[src/rtl/pacman_mover_if.sv]
// Maze lookup and dot-eat signals between the player mover and the maze block.
interface pacman_mover_if;
  logic [4:0] query_x;
  logic [3:0] query_y;
  logic       is_wall;
  logic       has_dot;
  logic       eat_dot;
  logic [4:0] eat_x;
  logic [3:0] eat_y;

  modport master (
    output query_x, query_y, eat_dot, eat_x, eat_y,
    input  is_wall, has_dot
  );

  modport slave (
    input  query_x, query_y, eat_dot, eat_x, eat_y,
    output is_wall, has_dot
  );
endinterface

[src/rtl/pacman_mover.sv]
// Grid-stepping movement controller for the player sprite: divides move ticks into cell steps,
// tries a buffered turn before going straight, and eats dots on the cells it enters.
module pacman_mover #(
  parameter int unsigned STEP_DIV  = 8,
  parameter int unsigned START_X   = 9,
  parameter int unsigned START_Y   = 13,
  parameter int unsigned START_DIR = 2,
  parameter logic [15:0] SCORE_INC = 16'd10
) (
  input  logic           clk,
  input  logic           rst,
  input  logic           game_reset,
  input  logic           move_tick,
  input  logic [1:0]     dir_req,
  input  logic           dir_req_valid,
  pacman_mover_if.master maze,
  output logic [4:0]     pac_x,
  output logic [3:0]     pac_y,
  output logic [1:0]     pac_dir,
  output logic           moving,
  output logic [15:0]    score
);

  typedef enum logic [2:0] {StIdle, StTurnQ, StFwdQ, StDotQ, StEat} state_e;

  localparam logic [4:0] StartX   = 5'(START_X);
  localparam logic [3:0] StartY   = 4'(START_Y);
  localparam logic [1:0] StartDir = 2'(START_DIR);
  localparam logic [7:0] LastTick = 8'(STEP_DIV - 1);

  state_e      state_q, state_d;
  logic [4:0]  pac_x_q, pac_x_d, query_x_q, query_x_d, eat_x_q, eat_x_d;
  logic [3:0]  pac_y_q, pac_y_d, query_y_q, query_y_d, eat_y_q, eat_y_d;
  logic [1:0]  pac_dir_q, pac_dir_d, pend_dir_q, pend_dir_d;
  logic        pend_valid_q, pend_valid_d;
  logic        oob_q, oob_d;
  logic        moving_q, moving_d;
  logic        eat_dot_q, eat_dot_d;
  logic [7:0]  tick_cnt_q, tick_cnt_d;
  logic [15:0] score_q, score_d;
  logic        trigger;
  logic [9:0]  nb_pend, nb_fwd;
  logic [16:0] score_sum;

  // Returns {off_grid, x, y}; an off-grid neighbour keeps the current cell so no bogus query is
  // ever presented to the maze.
  function automatic logic [9:0] neighbour(input logic [4:0] x, input logic [3:0] y,
                                           input logic [1:0] dir);
    logic       oob;
    logic [4:0] nx;
    logic [3:0] ny;
    oob = 1'b0;
    nx  = x;
    ny  = y;
    case (dir)
      2'd0:    if (x >= 5'd19) oob = 1'b1; else nx = x + 5'd1;
      2'd1:    if (y == 4'd0)  oob = 1'b1; else ny = y - 4'd1;
      2'd2:    if (x == 5'd0)  oob = 1'b1; else nx = x - 5'd1;
      default: if (y >= 4'd14) oob = 1'b1; else ny = y + 4'd1;
    endcase
    return {oob, nx, ny};
  endfunction

  assign trigger   = move_tick && (tick_cnt_q == LastTick);
  assign nb_pend   = neighbour(pac_x_q, pac_y_q, pend_dir_q);
  assign nb_fwd    = neighbour(pac_x_q, pac_y_q, pac_dir_q);
  assign score_sum = {1'b0, score_q} + {1'b0, SCORE_INC};

  always_comb begin
    state_d      = state_q;
    pac_x_d      = pac_x_q;
    pac_y_d      = pac_y_q;
    pac_dir_d    = pac_dir_q;
    pend_dir_d   = pend_dir_q;
    pend_valid_d = pend_valid_q;
    query_x_d    = query_x_q;
    query_y_d    = query_y_q;
    oob_d        = oob_q;
    moving_d     = moving_q;
    eat_dot_d    = eat_dot_q;
    eat_x_d      = eat_x_q;
    eat_y_d      = eat_y_q;
    tick_cnt_d   = tick_cnt_q;
    score_d      = score_q;

    // The counter clears on every step trigger, even one dropped because a step is in flight.
    if (move_tick) tick_cnt_d = trigger ? 8'd0 : tick_cnt_q + 8'd1;

    case (state_q)
      StIdle: begin
        if (trigger) begin
          if (pend_valid_q) begin
            {oob_d, query_x_d, query_y_d} = nb_pend;
            state_d = StTurnQ;
          end else begin
            {oob_d, query_x_d, query_y_d} = nb_fwd;
            state_d = StFwdQ;
          end
        end
      end
      StTurnQ: begin
        if (!oob_q && !maze.is_wall) begin
          pac_x_d      = query_x_q;
          pac_y_d      = query_y_q;
          pac_dir_d    = pend_dir_q;
          pend_valid_d = 1'b0;
          moving_d     = 1'b1;
          state_d      = StDotQ;
        end else begin
          {oob_d, query_x_d, query_y_d} = nb_fwd;
          state_d = StFwdQ;
        end
      end
      StFwdQ: begin
        if (!oob_q && !maze.is_wall) begin
          pac_x_d  = query_x_q;
          pac_y_d  = query_y_q;
          moving_d = 1'b1;
        end else begin
          query_x_d = pac_x_q;
          query_y_d = pac_y_q;
          oob_d     = 1'b0;
          moving_d  = 1'b0;
        end
        state_d = (!oob_q && !maze.is_wall) ? StDotQ : StIdle;
      end
      StDotQ: begin
        if (maze.has_dot) begin
          eat_x_d   = pac_x_q;
          eat_y_d   = pac_y_q;
          eat_dot_d = 1'b1;
          state_d   = StEat;
        end else begin
          state_d = StIdle;
        end
      end
      StEat: begin
        eat_dot_d = 1'b0;
        score_d   = score_sum[16] ? 16'hFFFF : score_sum[15:0];
        state_d   = StIdle;
      end
      default: state_d = StIdle;
    endcase

    if (dir_req_valid) begin
      pend_dir_d   = dir_req;
      pend_valid_d = 1'b1;
    end

    if (game_reset) begin
      state_d      = StIdle;
      pac_x_d      = StartX;
      pac_y_d      = StartY;
      pac_dir_d    = StartDir;
      pend_dir_d   = 2'd0;
      pend_valid_d = 1'b0;
      query_x_d    = StartX;
      query_y_d    = StartY;
      oob_d        = 1'b0;
      moving_d     = 1'b0;
      eat_dot_d    = 1'b0;
      eat_x_d      = 5'd0;
      eat_y_d      = 4'd0;
      tick_cnt_d   = 8'd0;
      score_d      = 16'd0;
    end
  end

  always_ff @(posedge clk or posedge rst) begin
    if (rst) begin
      state_q      <= StIdle;
      pac_x_q      <= StartX;
      pac_y_q      <= StartY;
      pac_dir_q    <= StartDir;
      pend_dir_q   <= 2'd0;
      pend_valid_q <= 1'b0;
      query_x_q    <= StartX;
      query_y_q    <= StartY;
      oob_q        <= 1'b0;
      moving_q     <= 1'b0;
      eat_dot_q    <= 1'b0;
      eat_x_q      <= 5'd0;
      eat_y_q      <= 4'd0;
      tick_cnt_q   <= 8'd0;
      score_q      <= 16'd0;
    end else begin
      state_q      <= state_d;
      pac_x_q      <= pac_x_d;
      pac_y_q      <= pac_y_d;
      pac_dir_q    <= pac_dir_d;
      pend_dir_q   <= pend_dir_d;
      pend_valid_q <= pend_valid_d;
      query_x_q    <= query_x_d;
      query_y_q    <= query_y_d;
      oob_q        <= oob_d;
      moving_q     <= moving_d;
      eat_dot_q    <= eat_dot_d;
      eat_x_q      <= eat_x_d;
      eat_y_q      <= eat_y_d;
      tick_cnt_q   <= tick_cnt_d;
      score_q      <= score_d;
    end
  end

  assign maze.query_x = query_x_q;
  assign maze.query_y = query_y_q;
  assign maze.eat_dot = eat_dot_q;
  assign maze.eat_x   = eat_x_q;
  assign maze.eat_y   = eat_y_q;
  assign pac_x        = pac_x_q;
  assign pac_y        = pac_y_q;
  assign pac_dir      = pac_dir_q;
  assign moving       = moving_q;
  assign score        = score_q;

endmodule

[src/flat_wrapper.sv]
// flat-port wrapper written by rule: the top's interface ports become plain ports
module pacman_mover_flat 
#(
  parameter int unsigned STEP_DIV  = 8,
  parameter int unsigned START_X   = 9,
  parameter int unsigned START_Y   = 13,
  parameter int unsigned START_DIR = 2,
  parameter logic [15:0] SCORE_INC = 16'd10
)
  (clk, rst, game_reset, move_tick, dir_req, dir_req_valid, pac_x, pac_y, pac_dir, moving, score, maze_query_x, maze_query_y, maze_eat_dot, maze_eat_x, maze_eat_y, maze_is_wall, maze_has_dot);
  pacman_mover_if maze_i ();
  input  logic clk;
  input  logic rst;
  input  logic game_reset;
  input  logic move_tick;
  input  logic [1:0] dir_req;
  input  logic dir_req_valid;
  output logic [4:0] pac_x;
  output logic [3:0] pac_y;
  output logic [1:0] pac_dir;
  output logic moving;
  output logic [15:0] score;
  output wire logic [$bits(maze_i.query_x)-1:0] maze_query_x;
  output wire logic [$bits(maze_i.query_y)-1:0] maze_query_y;
  output wire logic [$bits(maze_i.eat_dot)-1:0] maze_eat_dot;
  output wire logic [$bits(maze_i.eat_x)-1:0] maze_eat_x;
  output wire logic [$bits(maze_i.eat_y)-1:0] maze_eat_y;
  input wire logic [$bits(maze_i.is_wall)-1:0] maze_is_wall;
  input wire logic [$bits(maze_i.has_dot)-1:0] maze_has_dot;
  assign maze_query_x = maze_i.query_x;
  assign maze_query_y = maze_i.query_y;
  assign maze_eat_dot = maze_i.eat_dot;
  assign maze_eat_x = maze_i.eat_x;
  assign maze_eat_y = maze_i.eat_y;
  assign maze_i.is_wall = maze_is_wall;
  assign maze_i.has_dot = maze_has_dot;
  pacman_mover #(.STEP_DIV(STEP_DIV), .START_X(START_X), .START_Y(START_Y), .START_DIR(START_DIR), .SCORE_INC(SCORE_INC)) u_core (.clk(clk), .rst(rst), .game_reset(game_reset), .move_tick(move_tick), .dir_req(dir_req), .dir_req_valid(dir_req_valid), .maze(maze_i), .pac_x(pac_x), .pac_y(pac_y), .pac_dir(pac_dir), .moving(moving), .score(score));
endmodule
[config.mk]
export PLATFORM = asap7
export DESIGN_NAME = pacman_mover_flat
export DESIGN_NICKNAME = d
export VERILOG_FILES = /design/src/rtl/pacman_mover_if.sv /design/src/rtl/pacman_mover.sv /design/src/flat_wrapper.sv
export SDC_FILE = /design/constraint.sdc
export NUM_CORES = 1
export LEC_CHECK = 0
export ABC_CLOCK_PERIOD_IN_PS = 293
export BUFFER_PORTS_ARGS = -buffer_cell BUFx4_ASAP7_75t_R
export CAP_MARGIN = 20
export CORE_ASPECT_RATIO = 0.5
export CORE_MARGIN = 1
export CORE_UTILIZATION = 35
export CORNER = TC
export DETAILED_ROUTE_END_ITERATION = 7
export PLACE_DENSITY = 0.63
export SLEW_MARGIN = 15
export SYNTH_ARGS = -nofsm -noshare
export SYNTH_HDL_FRONTEND = slang
export SYNTH_SLANG_ARGS = --single-unit
export TNS_END_PERCENT = 1
[constraint.sdc]
# times in ps, capacitances in fF
create_clock -name clk -period 293 [get_ports clk]
set_input_delay 0 -clock clk [delete_from_list [all_inputs] [get_ports clk]]
set_output_delay 0 -clock clk [all_outputs]
set_load 2 [all_outputs]
==> impl_summary.log <==
INFO  metric ir_drop = 0.001750 V
INFO  metric drt_pass1_iterations = 4
INFO  metric outcome = complete, but fails checks
INFO  metric yosys_most_used_dff = DFFASRHQNx1_ASAP7_75t_R
INFO  metric vias_per_cell = 7.447
INFO  metric cts_tree = built
INFO  metric synthDistinctLibCells = 35
INFO  metric reg2reg_from = u_core.pac_x[0]$_DFFE_PP1P_
INFO  metric global_route_total_usage_across_every_layer = about 8%
INFO  metric drt-initial-drc-count = 184
INFO  metric final.setup.worst_slack = -3.124 ps
INFO  metric grt_pass1_vias = 5127
INFO  metric clock_latency = 65 ps
INFO  metric die_h = between 10 and 15 um
INFO  metric grt_max_degree = 32
INFO  metric drv.max_cap_violation_count = 0
INFO  metric route.antenna.remaining_nets = 0
INFO  metric rsz0062_at_grt = yes
INFO  metric cellPowerDensity = 4998 nW/um2
INFO  metric final.fill_count = 911
INFO  metric wl_per_cell = 2.186 um
INFO  metric power.leakage = around 84 nW
INFO  metric multi_input_comb_area = 36.04 um2
INFO  metric yosys.cell_count.top_type = INVx1_ASAP7_75t_R
INFO  metric setup_viol = 7
INFO  metric fp.dieArea = 250.7 um2
INFO  metric skew = 4.709 ps
INFO  metric initial_utilization = 36.01%
INFO  metric max_clock_freq = 3.377 GHz
INFO  metric ff_latch_area = 23.50 um2
INFO  metric worstPathRequired = 340 ps
INFO  metric htreeDepth = 3
INFO  metric critical_path.startpoint = u_core.pac_x[0]$_DFFE_PP1P_
INFO  metric total_power = 416.4 uW
INFO  metric netlist_top_cells_area = DFFASRHQNx1_ASAP7_75t_R (36%), OA211x2_ASAP7_75t_R (5.8%), AO21x1_ASAP7_75t_R (5.7%)
INFO  metric worst_slew_pin_slew = 108.3 ps
INFO  metric dp_hpwl = approximately 1200 um
INFO  metric io_buffers = 55
INFO  metric totalNegativeSetupSlack = -14.18 ps
INFO  metric total_via_count_after_detailed_routing = 5719
INFO  metric wl = 1679 um
INFO  metric worstSetupEndpointType = register
INFO  metric post_synth.cell_area_avg = about 0.13 um2
INFO  metric timing.final.crit_share = 101.1%
INFO  metric cts_num_sinks = 62
INFO  metric finalWeightedCongestion = 0.5918
INFO  metric final_layout_size_suffix_gt1_share = 37.68%
INFO  metric hp-class = in2reg
INFO  metric hold_start = game_reset
INFO  metric critical_path.max_fanout = 7
INFO  metric global_route.overflow_total = 0
INFO  metric count_of_antenna_diodes_in_the_layout = 0
INFO  metric drc = 0
INFO  metric core_area = 183.2 um2
INFO  metric clkSlewWorstSetupHoldPaths = 25 ps
INFO  metric synthTopCellsByCount = INVx1_ASAP7_75t_R (69), DFFASRHQNx1_ASAP7_75t_R (62), AO21x1_ASAP7_75t_R (43)
INFO  metric tritoncts.num_buffers = 9
INFO  metric synthToLayoutAreaGrowth = 26.30%
INFO  metric yosys.area.top_type_share = a little over a third
INFO  metric syn_area = between 60 and 70 um2
INFO  metric rows = 35
INFO  metric timing.final.max_slew_violations = 0
INFO  metric floorplan.die.width = 21.42 um
INFO  metric finalWorstPathRequiredPeriod = between 200 and 300 ps
INFO  metric grt_pass1_wl = between 2000 and 3000 um
INFO  metric critical_path_arrival = 343 ps
INFO  metric clock_tree.root_cell = BUFx4_ASAP7_75t_R
INFO  metric synthesis.yosys.warnings = 1
INFO  metric synth_cells = roughly 520
INFO  metric hold_violations = 0
INFO  metric clockBufferDepth = 2
INFO  metric violations_in_the_final_reports = setup timing
INFO  metric async_sr_flop_fraction = 100.0%
INFO  metric maxSlewHeadroom = 66.17%
INFO  metric timing.setup.critical_path_class = reg2reg
INFO  metric synth_sequential_area_ratio = 35.62%
INFO  metric setup.worst_path.start_class = register
INFO  metric synth_top_cell_by_area = DFFASRHQNx1_ASAP7_75t_R
INFO  metric fin_nets = between 700 and 800
INFO  metric floorplan.io_pins = between 50 and 60
INFO  metric ffs_latches_synth = 62
-- registers in the layout, summed over array words and instances, names as in the netlist, 2 cells and up --
signal	cells
u_core.score	16
u_core.tick_cnt_q	8
u_core.maze.eat_x	5
u_core.maze.query_x	5
u_core.pac_x	5
u_core.maze.eat_y	4
u_core.maze.query_y	4
u_core.pac_y	4
u_core.state_q	3
u_core.pac_dir	2
u_core.pend_dir_q	2
-- cell usage in the layout (no fill, tap or decap), types with 11 or more instances in the layout --
cell type and instances:
AND3x1_ASAP7_75t_R 30, OA211x2_ASAP7_75t_R 33, OR3x1_ASAP7_75t_R 36, BUFx6f_ASAP7_75t_R 11, DFFASRHQNx1_ASAP7_75t_R 62, BUFx2_ASAP7_75t_R 15, INVx1_ASAP7_75t_R 68, AND2x2_ASAP7_75t_R 11
OA21x2_ASAP7_75t_R 22, AO21x1_ASAP7_75t_R 42, OAI21x1_ASAP7_75t_R 21, BUFx4_ASAP7_75t_R 64, BUFx3_ASAP7_75t_R 64, NAND2x1_ASAP7_75t_R 39, TIEHIx1_ASAP7_75t_R 62
-- worst max-delay path, cell delays in order, from the launching register on --
cell and delay, ps:
DFFASRHQNx1_ASAP7_75t_R 84, AND5x1_ASAP7_75t_R 62, NAND2x1_ASAP7_75t_R 12, OA211x2_ASAP7_75t_R 36
OA33x2_ASAP7_75t_R 44, OAI21x1_ASAP7_75t_R 14, OA21x2_ASAP7_75t_R 26
-- where the power goes --
part / internal, mW / switching [mW]
Clock: 0.0775 / 0.107
Combinational: 0.0297 / 0.0430
Sequential: 0.156 / 0.00309
-- cells by family after synthesis --
family | count (synthesis) | share of synthesized area (%)
buffers and inverters | 112 | 9.834
other | 1 | 0.06630
AND/OR/NAND/NOR | 168 | 23.58
XOR/XNOR | 13 | 3.160
flip-flops | 62 | 35.62
AO/OA/AOI/OAI | 160 | 27.73
-- final cells by class --
type | instances | share of cell area [%]
tie | 62 | 3.255
sequential | 62 | 28.21
tap | 70 | 2.450
multi-input combinational | 341 | 43.25
timing repair buffer | 148 | 17.22
clock buffer | 10 | 1.312
clock inverter | 6 | 0.6649
inverter | 69 | 3.640
-- what timing repair did --
action,4_1_cts,5_1_grt
hold buffers,15,0
endpoints found under the hold margin,24,0
pin swaps,4,7
setup buffers,6,0
setup endpoints to repair,17,26
resized for setup,1,5
-- worst paths after layout --
| path | endpoint | slack (ps) | cells past startpoint |
|---|---|---|---|
| min in group asynchronous | u_core.score[13]$_DFFE_PP0P_ | 14 | 6 |
| max in group asynchronous | u_core.tick_cnt_q[4]$_DFFE_PP0P_ | 208 | 7 |
| worst min-delay path | u_core.score[8]$_DFFE_PP0P_ | 7 | 3 |
| worst max-delay path | u_core.oob_q$_DFFE_PP0P_ | -3 | 6 |
| worst max register to register | u_core.oob_q$_DFFE_PP0P_ | -3 | 6 |
| worst min register to register | u_core.score[0]$_DFFE_PP0P_ | 57 | 1 |
-- per-layer routing --
layer	vias to the layer above	wire [um]	global-route usage, %	part of all wire (%)
M1	2110	-	-	-
M2	3148	646	19.41	38
M3	407	808	16.68	48
M4	54	179	2.253	11
M5	0	45	1.705	2.7
M6	0	0	0	0
M7	-	0	0	0
-- through the flow --
| step | std cells | utilization [%] | hold WS (ps) | instance area [um2] | worst slack, ps |
|---|---|---|---|---|---|
| floorplan | 577 | - | 14.41 | 68.64 | -37.31 |
| global placement | 731 | 43.61 | 24.40 | 79.90 | -10.17 |
| detailed placement | 731 | 43.61 | 25.05 | 79.90 | -11.85 |
| CTS | 768 | 45.40 | 4.651 | 83.18 | -0.6597 |
| global route | 768 | 45.48 | 4.743 | 83.32 | -9.268 |
| finish | 768 | 45.48 | 7.154 | 83.32 | -3.124 |
Power figures use the tool's default switching activity.
